`config.mk`:
```
export PLATFORM = asap7
export DESIGN_NAME = xnorpop_sequencer_flat
export DESIGN_NICKNAME = d
export VERILOG_FILES = /design/src/rtl/xnorpop_sequencer_if.sv /design/src/rtl/xnorpop_sequencer.sv /design/src/flat_wrapper.sv
export SDC_FILE = /design/constraint.sdc
export NUM_CORES = 1
export LEC_CHECK = 0
export ABC_CLOCK_PERIOD_IN_PS = 3870
export BUFFER_PORTS_ARGS = -buffer_cell BUFx2_ASAP7_75t_R
export CAP_MARGIN = 20
export CORE_AREA = 1.2 1.2 40.1 40.3
export CORNER = WC
export DETAILED_ROUTE_END_ITERATION = 8
export DIE_AREA = 0 0 41.3 41.5
export GPL_ROUTABILITY_DRIVEN = 0
export GPL_TIMING_DRIVEN = 0
export SLEW_MARGIN = 30
export SYNTH_ARGS = -nofsm -noshare
export SYNTH_HDL_FRONTEND = slang
export SYNTH_SLANG_ARGS = --single-unit
```
`constraint.sdc`:
```
# times in ps, capacitances in fF
create_clock -name clk -period 3870 [get_ports clk]
set_input_delay 193.5 -clock clk [delete_from_list [all_inputs] [get_ports clk]]
set_output_delay 193.5 -clock clk [all_outputs]
set_load 0.5 [all_outputs]
```
`src/rtl/xnorpop_sequencer_if.sv`:
```
// Handshake and operand bus between the neuron sequencer, its operand buffer and the result collector.
// The sequencer uses the slave modport; the buffer/collector side uses master.
interface xnorpop_sequencer_if #(
    parameter int CHUNK      = 576,
    parameter int NUM_CHUNKS = 4
);
    localparam int N     = CHUNK * NUM_CHUNKS;
    localparam int ACC_W = $clog2(N + 1);
    localparam int IDX_W = (NUM_CHUNKS > 1) ? $clog2(NUM_CHUNKS) : 1;

    logic                    start;
    logic [ACC_W-1:0]        thr;
    logic                    busy;
    logic                    chunk_req;
    logic [IDX_W-1:0]        chunk_idx;
    logic                    chunk_valid;
    logic [CHUNK-1:0]        a_chunk;
    logic [CHUNK-1:0]        w_chunk;
    logic                    out_valid;
    logic                    out_ready;
    logic [ACC_W-1:0]        sum;
    logic signed [ACC_W:0]   dot;
    logic                    act;

    modport slave (
        input  start, thr, chunk_valid, a_chunk, w_chunk, out_ready,
        output busy, chunk_req, chunk_idx, out_valid, sum, dot, act
    );

    modport master (
        output start, thr, chunk_valid, a_chunk, w_chunk, out_ready,
        input  busy, chunk_req, chunk_idx, out_valid, sum, dot, act
    );
endinterface

```
`src/rtl/xnorpop_sequencer.sv`:
```
// Binarized neuron: streams NUM_CHUNKS operand chunks through one XNOR-popcount datapath,
// accumulates the matches and reports sum, signed dot product and thresholded activation.
module xnorpop_sequencer #(
    parameter int CHUNK      = 576,
    parameter int NUM_CHUNKS = 4
) (
    input logic                clk,
    input logic                rst_n,
    xnorpop_sequencer_if.slave bus
);
    localparam int N     = CHUNK * NUM_CHUNKS;
    localparam int ACC_W = $clog2(N + 1);
    localparam int IDX_W = (NUM_CHUNKS > 1) ? $clog2(NUM_CHUNKS) : 1;
    localparam int POP_W = $clog2(CHUNK);
    localparam logic [IDX_W-1:0]        LAST = IDX_W'(NUM_CHUNKS - 1);
    localparam logic signed [ACC_W:0]   N_S  = (ACC_W + 1)'(N);

    typedef enum logic [1:0] {IDLE, FETCH, ACC, DONE} state_t;

    state_t                state, state_nxt;
    logic [ACC_W-1:0]      acc, thr_q, sum_q, acc_sum;
    logic [IDX_W-1:0]      cnt;
    logic [POP_W-1:0]      pop, pop_q;
    logic signed [ACC_W:0] dot_q;
    logic                  act_q;

    XNORPop #(.pop_size(CHUNK), .Majority_enable(1'b0)) u_pop (
        .a      (bus.a_chunk),
        .w      (bus.w_chunk),
        .result (pop)
    );

    assign acc_sum = acc + ACC_W'(pop_q);

    always_comb begin
        state_nxt = state;
        unique case (state)
            IDLE:    if (bus.start)       state_nxt = FETCH;
            FETCH:   if (bus.chunk_valid) state_nxt = ACC;
            ACC:     state_nxt = (cnt == LAST) ? DONE : FETCH;
            DONE:    if (bus.out_ready)   state_nxt = IDLE;
            default: state_nxt = IDLE;
        endcase
    end

    always_ff @(posedge clk or negedge rst_n) begin
        if (!rst_n) begin
            state <= IDLE;
            acc   <= '0;
            thr_q <= '0;
            cnt   <= '0;
            pop_q <= '0;
            sum_q <= '0;
            dot_q <= '0;
            act_q <= 1'b0;
        end else begin
            state <= state_nxt;
            unique case (state)
                IDLE: if (bus.start) begin
                    thr_q <= bus.thr;
                    acc   <= '0;
                    cnt   <= '0;
                end
                FETCH: if (bus.chunk_valid) pop_q <= pop;
                ACC: begin
                    acc <= acc_sum;
                    // Result regs load once, on the final accumulate, so they hold steady through DONE.
                    if (cnt == LAST) begin
                        sum_q <= acc_sum;
                        dot_q <= $signed({acc_sum, 1'b0}) - N_S;
                        act_q <= (acc_sum >= thr_q);
                    end else begin
                        cnt <= cnt + 1'b1;
                    end
                end
                default: ;
            endcase
        end
    end

    assign bus.busy      = (state != IDLE);
    assign bus.chunk_req = (state == FETCH);
    assign bus.chunk_idx = cnt;
    assign bus.out_valid = (state == DONE);
    assign bus.sum       = sum_q;
    assign bus.dot       = dot_q;
    assign bus.act       = act_q;
endmodule

// XNOR-popcount datapath; pop_size must not be a power of two so the count fits $clog2(pop_size) bits.
module XNORPop #(
    parameter int  pop_size        = 9,
    parameter bit  Majority_enable = 1'b0,
    localparam int OUT_W           = $clog2(pop_size)
) (
    input  logic [pop_size-1:0] a,
    input  logic [pop_size-1:0] w,
    output logic [OUT_W-1:0]    result
);
    logic [pop_size-1:0] match;
    logic [OUT_W-1:0]    cnt;

    assign match = a ~^ w;

    always_comb begin
        cnt = '0;
        for (int i = 0; i < pop_size; i++) cnt = cnt + OUT_W'(match[i]);
    end

    generate
        if (Majority_enable) begin : g_maj
            assign result = OUT_W'(cnt > OUT_W'(pop_size / 2));
        end else begin : g_pop
            assign result = cnt;
        end
    endgenerate
endmodule
```
`src/flat_wrapper.sv`:
```
// flat-port wrapper written by rule: the top's interface ports become plain ports
module xnorpop_sequencer_flat 
#(
    parameter int CHUNK      = 576,
    parameter int NUM_CHUNKS = 4
)
  (clk, rst_n, bus_start, bus_thr, bus_chunk_valid, bus_a_chunk, bus_w_chunk, bus_out_ready, bus_busy, bus_chunk_req, bus_chunk_idx, bus_out_valid, bus_sum, bus_dot, bus_act);
  xnorpop_sequencer_if #(.CHUNK(CHUNK), .NUM_CHUNKS(NUM_CHUNKS)) bus_i ();
  input logic clk;
  input logic rst_n;
  input wire logic [$bits(bus_i.start)-1:0] bus_start;
  input wire logic [$bits(bus_i.thr)-1:0] bus_thr;
  input wire logic [$bits(bus_i.chunk_valid)-1:0] bus_chunk_valid;
  input wire logic [$bits(bus_i.a_chunk)-1:0] bus_a_chunk;
  input wire logic [$bits(bus_i.w_chunk)-1:0] bus_w_chunk;
  input wire logic [$bits(bus_i.out_ready)-1:0] bus_out_ready;
  output wire logic [$bits(bus_i.busy)-1:0] bus_busy;
  output wire logic [$bits(bus_i.chunk_req)-1:0] bus_chunk_req;
  output wire logic [$bits(bus_i.chunk_idx)-1:0] bus_chunk_idx;
  output wire logic [$bits(bus_i.out_valid)-1:0] bus_out_valid;
  output wire logic [$bits(bus_i.sum)-1:0] bus_sum;
  output wire logic [$bits(bus_i.dot)-1:0] bus_dot;
  output wire logic [$bits(bus_i.act)-1:0] bus_act;
  assign bus_i.start = bus_start;
  assign bus_i.thr = bus_thr;
  assign bus_i.chunk_valid = bus_chunk_valid;
  assign bus_i.a_chunk = bus_a_chunk;
  assign bus_i.w_chunk = bus_w_chunk;
  assign bus_i.out_ready = bus_out_ready;
  assign bus_busy = bus_i.busy;
  assign bus_chunk_req = bus_i.chunk_req;
  assign bus_chunk_idx = bus_i.chunk_idx;
  assign bus_out_valid = bus_i.out_valid;
  assign bus_sum = bus_i.sum;
  assign bus_dot = bus_i.dot;
  assign bus_act = bus_i.act;
  xnorpop_sequencer #(.CHUNK(CHUNK), .NUM_CHUNKS(NUM_CHUNKS)) u_core (.clk(clk), .rst_n(rst_n), .bus(bus_i));
endmodule
```
Yosys cells after proc, flatten, opt, wreduce, memory -nomap -nowiden
Index checks and enable logic that the tools add are counted.

Bitwise gates (word level): 1. Muxes and demuxes: 10. Add/sub/neg operators: 578. $lt $le $gt $ge: 1. Equal/unequal tests: 8. Reduce and logical (&&, ||, !) cells: 9.

Operators with widths (count): adder 10 x 1 -> 10 bit (566); XNOR 576 bit (1); case mux 12 bit (2 select lines) (1); subtractor 13 bit, second input constant (1); adder 12 x 10 -> 12 bit (1); greater-or-equal comparator 12 bit (1); two-way mux 12 bit (1); two-way mux 2 bit (6); adder 9 x 1 -> 10 bit (1); adder 8 x 1 -> 9 bit (1); adder 7 x 1 -> 8 bit (1); inequality test 2 bit, second input constant (4); case mux 2 bit (4 select lines) (1); AND reduction 2 bit (4); adder 6 x 1 -> 7 bit (1); adder 5 x 1 -> 6 bit (1); == test 2 bit, second input constant (3); AND reduction 3 bit (2); adder 4 x 1 -> 5 bit (1); adder 3 x 1 -> 4 bit (1); case mux 2 bit (2 select lines) (1); nonzero test 2 bit (2); adder 2 x 1 -> 3 bit (1); adder 1 x 1 -> 2 bit (1); other kinds (3) (3).

Input port bits: 1169. Output and inout bits: 31. Word-level logic and storage cells: 615. Bits in registers: 64.

Depth between registers and ports, before layout
Gate-level depths: netlist (run 1).

Depth in word-level cells: 576. Gate-level depth with buffers: 36. Gate-level depth less buffers: 36.

Cells and area by module
From an unflattened synthesis (run 1), not the netlist that was laid out.

Cells, all modules: 2618. Area, all modules: 321.358 µm².

By module, submodules not included: XNORPop (instances 1, area an instance 270.824 µm², seq. area each 0.000 µm², cells an instance 2261); xnorpop_sequencer (instances 1, area an instance 50.534 µm², seq. area each 21.228 µm², cells an instance 357).

Least setup slack after synthesis (run 1)
Ideal clock, no wire load.

Path kind: input -> register. Start: input port bus_w_chunk[379]. End: register u_core.pop_q[7]. Data required time: 3835.9 ps. Arrival: 1894.9 ps. Cell stages on the path: 33. Library setup time: 34.1 ps. Path buffers: 0. Setup slack: 1941.0 ps. Cells stage by stage: XNOR2x2 > FAx1 > INVx1 > FAx1 > XOR2x2 > FAx1 > INVx1 > FAx1 > FAx1 > XOR2x2 > FAx1 > INVx1 > FAx1 > INVx1 > FAx1 > INVx1 > FAx1 > INVx1 > FAx1 > INVx1 > FAx1 > INVx1 > FAx1 > INVx1 > FAx1 > INVx1 > FAx1 > MAJx2 > MAJx2 > MAJx2 > MAJx2 > XNOR2x1 > AO21x2.

Cells in the longest elaborated chain, start to end: 198.

Ends and longest elaborated chain: start: declaration (RTL line flat_wrapper.sv:15) `input wire logic [$bits(bus_i.w_chunk)-1:0] bus_w_chunk;`; XNOR 576 bit (RTL line xnorpop_sequencer.sv:103) `assign match = a ~^ w;`; adder 10 x 1 -> 10 bit (197 in series) (RTL line xnorpop_sequencer.sv:107) `for (int i = 0; i < pop_size; i++) cnt = cnt + OUT_W'(match[i]);`; end signal: assignment (RTL line xnorpop_sequencer.sv:64) `FETCH: if (bus.chunk_valid) pop_q <= pop;`; end: declaration (RTL line xnorpop_sequencer.sv:23) `logic [POP_W-1:0] pop, pop_q;`.

No other way between the ends. A chain may end at the register's enable or synchronous reset.

==> flow_summary_export.csv, run 1 <==
group,metric,value,unit
grt,top_usage_layer,"M2",
synthesis,syn_avg_cell_area,0.123,um2
setup_path,critical_path_peak_fanout,3,
layout,fillers,7022,
floorplanning,fp.dieH,41.5,um
layout,multiInputGateArea,248,um2
job,cap_violations,0,
setup_path,cp-start-kind,"primary input",
synthesis,synth-simple-area-share,4.13,%
clock_network,clk_latency,73,ps
clock_network,clock-root-buffer,"BUFx8",
setup_path,cp-end-kind,"flip-flop",
clock_network,cts_resized,0,
route,drc,0,
route,wl_per_cell,3.51,um
synthesis,yosysWarnings,1,
synthesis,synth_area,315,um2
synthesis,yosysSeqAreaShare,6.75,%
grt,grt_max_degree,29,
floorplanning,ios,1200,
route,vias_per_cell,6.01,
floorplanning,core_area,1510,um2
synthesis,synthArstFlopShare,100,%
grt,use_m4,7.50,%
grt,grt_pass1_vias,25602,
grt,m2_usage,19.3,%
timing,hold_viol_final,0,
timing,tns,0,ps
placed_design,buffer_ports.inserted,1198,
clock_network,postCtsSetupRepairBufs,0,
setup_path,required,3915,ps
grt,grt_usage,10.2,%
layout,drive_gt1_share,52.7,%
synthesis,synthTopCellsByArea,"FAx1 36%, XNOR2x2 31%, INVx1 14%",
floorplanning,rows,144,
timing,finClkSkew,4.11,ps
grt,grt-ovfl-total,0,
timing,fin_crit,2317,ps
timing,slew_violations,0,
clock_network,holdBufCountCts,0,
setup_path,cp_slowest_stage_delay,141,ps
synthesis,synth_xor_xnor_area_share,34.3,%
clock_network,cts_tree,"done",
min_path,hp-class,"flip-flop to flip-flop",
floorplanning,die_x,41.3,um
route,drt_iter0_markers,494,
floorplanning,dieArea,1710,um2
layout,n_antenna_cell,0,
route,final_antenna_net_count,0,
clock_network,cts_sinks,56,
synthesis,netlist.area_leader.share,36.0,%
setup_path,slowest_stage,"FAx1",
route,drt-total-wl,14.8,mm
synthesis,ys_seq_elements,56,
timing,setup_viol_count_final,0,
grt,grt_use_m3,18.9,%
setup_path,cpMostUsedCell,"FAx1",
timing,worst_pin_slew,182,ps
clock_network,clockBufferDepth,2,
route,firstDrtPassIters,5,
synthesis,synth_comb_area_leader,"adder cells",
layout,fin_util,27.7,%
timing,timing.slew.headroom,43.0,%
synthesis,ys_types,38,
grt,grt_pass1_wl,19.6,mm
synthesis,synthAdderAreaFrac,36.7,%
layout,seq_area,21.2,um2
route,num_vias,25223,
clock_network,cts_max_level,2,
setup_path,worstSetupPathType,"primary input to flip-flop",
setup_path,crit_arrival,2362,ps
timing,grt_setup_unrepaired,"no",
floorplanning,initial_core_util,20.8,%
timing,fmax,0.432,GHz
outcome,status,"complete, no violations",
synthesis,ys.flop_type,"DFFASRHQNx1",
placed_design,hpwl,14.5,mm
synthesis,synth_compound_area_share,3.65,%
clock_network,clk_pin_slew,29,ps
clock_network,numCtsBuffers,5,
synthesis,yosysTopAreaCell,"FAx1",
timing,period_share,59.9,%
layout,finish.net_count,5562,
synthesis,netlist_instances,2565,
layout,area_growth,32.7,%
per-layer routing:
metal  share of wire, %  routed length, um
M6                 0.31                 46
M7                    0                  0
M5                  8.8               1300
M2                   31               4620
M3                   43               6340
M4                   17               2450
per-stage QoR:
step	worst slack (ps)	hold WS [ps]	cells	cell area, um2
global placement	1475	84.1	4179	415
detailed placement	1468	84.8	4192	416
finish	1553	84.7	4200	418
CTS	1544	84.5	4200	418
global route	1433	86.1	4200	418
floorplan	1941	80.7	2620	317
flip-flops by register name, summed over array words and instances, names as in the netlist:
register              cells
u_core.bus.sum           12
u_core.pop_q             10
u_core.thr_q             12
u_core.acc               12
u_core.bus.dot            5
u_core.bus.chunk_idx      2
u_core.state              2
u_core.bus.act            1
critical path: cells and delay by family:
kind            cells  cell delay, ps
compound gates      1              35
xor+xnor            2              91
fa+ha+maj          19            1499
buf+inv            15             535
area by class of cell:
class / count / share of cell area, %
Clock inverter: 2 / 0.0454
Sequential cell: 56 / 5.08
Timing Repair Buffer: 1211 / 21.3
Multi-Input combinational cell: 1498 / 59.4
Tap cell: 361 / 2.52
Buffer: 32 / 0.611
Tie cell: 57 / 0.597
Inverter: 977 / 10.2
Clock buffer: 6 / 0.227
kinds of logic (layout without fill, tap and decap cells):
group | count (synthesis) | after routing
adders and majority gates | 572 | 572
DFF | 56 | 56
xor gates and xnor gates | 673 | 673
AOI/OAI and AO/OA | 107 | 107
buffers and inverters | 1009 | 2228
other | 2 | 57
and+or+nand+nor | 146 | 146
final timing paths:
path | from | end | slack (ps) | cells after the start
max | bus_a_chunk[13] | u_core.pop_q[7] | 1553 | 37
min | u_core.bus.dot[10] | u_core.bus.dot[10] | 85 | 1
max reg2reg | u_core.acc[0] | u_core.bus.act | 2945 | 17
min reg2reg | u_core.bus.dot[10] | u_core.bus.dot[10] | 85 | 1
max in group asynchronous | rst_n | u_core.thr_q[6] | 3691 | 2
min in group asynchronous | rst_n | u_core.bus.sum[5] | 115 | 1
placed cells by master, fill, tap and decap left out, types with 2 or more instances in the layout:
master       instances
BUFx2             1236
INVx1              976
XNOR2x2            599
FAx1               555
XOR2x2              67
DFFASRHQNx1         56
TIEHIx1             56
AO21x1              41
NOR2x1              41
AND2x2              34
OR2x2               23
NAND2x1             19
OA21x2              18
MAJx2               17
OAI21x1             12
AO32x1              11
OR3x1               10
OR4x1                8
AND3x1               8
AOI21x1              8
XNOR2x1              7
BUFx8                5
OA22x2               4
OA211x2              4
OAI22x1              2
BUFx3                2
BUFx6f               2
AO221x1              2
BUFx16f              2
synthesized netlist by cell type, drive strengths merged, types with 10 or more instances:
library cell and n:
INV 977, XNOR2 606, FA 555, XOR2 67, DFFASRHQN 56, AO21 42
NOR2 41, AND2 34, BUF 32, OR2 23, NAND2 19, OA21 18
MAJ 17, OAI21 12, AO32 11, OR3 10
Power of run 1 is not shown: default switching activity piles up to over one toggle a cycle in this logic, so the estimate is an artifact.
==> run 2: changes to the inputs <==
--- a/config.mk
+++ b/config.mk
@@ -5,13 +5,13 @@
 export SDC_FILE = /design/constraint.sdc
 export NUM_CORES = 1
 export LEC_CHECK = 0
-export ABC_CLOCK_PERIOD_IN_PS = 3870
+export ABC_CLOCK_PERIOD_IN_PS = 2330
 export BUFFER_PORTS_ARGS = -buffer_cell BUFx2_ASAP7_75t_R
 export CAP_MARGIN = 20
-export CORE_AREA = 1.2 1.2 40.1 40.3
+export CORE_AREA = 1.2 1.2 39.3 39.5
 export CORNER = WC
 export DETAILED_ROUTE_END_ITERATION = 8
-export DIE_AREA = 0 0 41.3 41.5
+export DIE_AREA = 0 0 40.5 40.7
 export GPL_ROUTABILITY_DRIVEN = 0
 export GPL_TIMING_DRIVEN = 0
 export SLEW_MARGIN = 30
==> constraint.sdc (replaced) <==
# times in ps, capacitances in fF
create_clock -name clk -period 2330 [get_ports clk]
set_input_delay 116.5 -clock clk [delete_from_list [all_inputs] [get_ports clk]]
set_output_delay 116.5 -clock clk [all_outputs]
set_load 0.5 [all_outputs]
==> run 2 against run 1 <==
Against the previous run: wire length decreased by 1.2%; cell count decreased by 0.12%; final area increased by 0.13%; global-route usage increased by 0.23 points; sequential share of layout area about the same; clock skew decreased by 0.18 ps; clock-buffer cell count increased by 1; critical path depth increased by 1; utilization increased by 1.2 points; setup slack got worse by 1500 ps; first-iteration DRC count increased by 5.9%.
==> flow_summary_export.csv, run 2 (synthesized netlist as in run 1, its figures left out) <==
group,metric,value,unit
outcome,status,"complete, no violations",
timing,hold_viol_final,0,
placed_design,dpl-instance-area,416,um2
floorplanning,initial_core_util,21.7,%
job,cap_violations,0,
timing,fin_crit,2229,ps
floorplanning,fp.dieH,40.7,um
layout,finish.net_count,5565,
timing,fmax,0.449,GHz
route,vias_per_cell,6.08,
floorplanning,die_x,40.5,um
floorplanning,dieArea,1650,um2
timing,tns,0,ps
route,dr_wl_m4,2.35,mm
route,drt_iter0_markers,523,
setup_path,cp_slowest_stage_delay,143,ps
setup_path,critPathBufInv,15,
route,wl_m3,6.16,mm
placed_design,buffer_ports.inserted,1198,
layout,area_growth,32.9,%
clock_network,numCtsBuffers,5,
clock_network,clk_pin_slew,29,ps
timing,grt_setup_unrepaired,"yes",
floorplanning,rows,141,
layout,drive_gt1_share,52.8,%
route,firstDrtPassIters,5,
setup_path,timing.rr.end,"u_core.bus.act",
setup_path,cpMostUsedCell,"FAx1",
clock_network,clk_latency,73,ps
clock_network,clock-root-buffer,"BUFx8",
setup_path,critical_path_peak_fanout,3,
layout,final_common_cell,"BUFx2",
setup_path,slowest_stage,"FAx1",
placed_design,dp.cells,4182,
timing,slew_violations,0,
clock_network,clockBufferDepth,2,
route,wl_per_cell,3.47,um
clock_network,cts_max_level,2,
setup_path,ff2ff_path_depth,17,
grt,grt_pass1_wl,19.5,mm
setup_path,cp-start-kind,"primary input",
route,drc,0,
setup_path,worstReg2RegStart,"u_core.acc[0]",
grt,grt-ovfl-total,0,
placed_design,hpwl,14.4,mm
clock_network,holdBufCountCts,0,
route,wl_m2,4.72,mm
timing,worst_pin_slew,190,ps
route,num_vias,25489,
timing,setup_viol_count_final,0,
layout,final_cell_mix,"1235 x BUFx2, 975 x INVx1, 599 x XNOR2x2",
setup_path,worstSetupPathType,"primary input to flip-flop",
min_path,hp-class,"primary input to asynchronous set/reset pin",
grt,grt_max_degree,29,
floorplanning,ios,1200,
setup_path,crit_arrival,2273,ps
setup_path,cp-startpoint,"bus_w_chunk[161]",
timing,finClkSkew,3.93,ps
timing,period_share,95.7,%
floorplanning,core_area,1450,um2
clock_network,cts_sinks,56,
clock_network,cts_tree,"done",
layout,final_area,418,um2
layout,n_antenna_cell,0,
setup_path,cp-end-kind,"flip-flop",
route,drt-total-wl,14.6,mm
setup_path,critPathTopFamily,"adder cells",
timing,timing.slew.headroom,40.7,%
grt,grt_pass1_vias,25365,
setup_path,regToRegSetupSlack,1379,ps
setup_path,required,2374,ps
grt,grt_usage,10.4,%
layout,finalNonFillerCells,4195,
route,final_antenna_net_count,0,
run 2: cell count changes in the layout (fill, tap and decap cells not counted), sizes merged:
| cell | delta |
|---|---|
| BUF | +4 |
| INV | -1 |
run 2: area by class of cell:
| class | count | area (um2) |
|---|---|---|
| clock inverter | 1 | 0.0729 |
| multi-input combinational | 1498 | 248 |
| clock buffer | 7 | 1.15 |
| buffer | 32 | 2.55 |
| timing repair buffer | 1214 | 89.4 |
| inverter | 977 | 42.8 |
| tie | 57 | 2.49 |
| sequential | 56 | 21.2 |
| fill | 6893 | 1030 |
| tap | 353 | 10.3 |
run 2: what timing repair did:
action / CTS / global route
resized for setup: 0 / 12
endpoints found under the setup margin: 0 / 3
setup buffers: 0 / 5
run 2: how the worst max path moves through the flow:
stage | endpoint | slack [ps] | depth (start not counted)
detailed placement | u_core.pop_q[7] | -56 | 37
floorplan | u_core.pop_q[7] | 478 | 33
finish | u_core.pop_q[7] | 101 | 38
CTS | u_core.pop_q[7] | 17 | 37
global placement | u_core.pop_q[7] | -47 | 37
global route | u_core.pop_q[7] | -58 | 38
run 2: metrics by stage:
stage / hold WS, ps / setup WS [ps] / util (%)
floorplan: 80.7 / 478 / -
global placement: 84.4 / -46.5 / 28.7
detailed placement: 85.8 / -55.7 / 28.7
CTS: 44.4 / 17.0 / 28.8
global route: 43.3 / -58.3 / 28.9
finish: 45.8 / 101 / 28.9
run 2: metal layers:
metal,GRT usage (%),share of wire (%),vias up
M1,-,-,8281
M2,20.8,32,14218
M3,18.7,42,2239
M4,7.17,16,723
M5,4.97,9.0,16
M6,0.177,0.19,12
M7,0,0.0069,-
Power of run 2 is left out for the same reason.
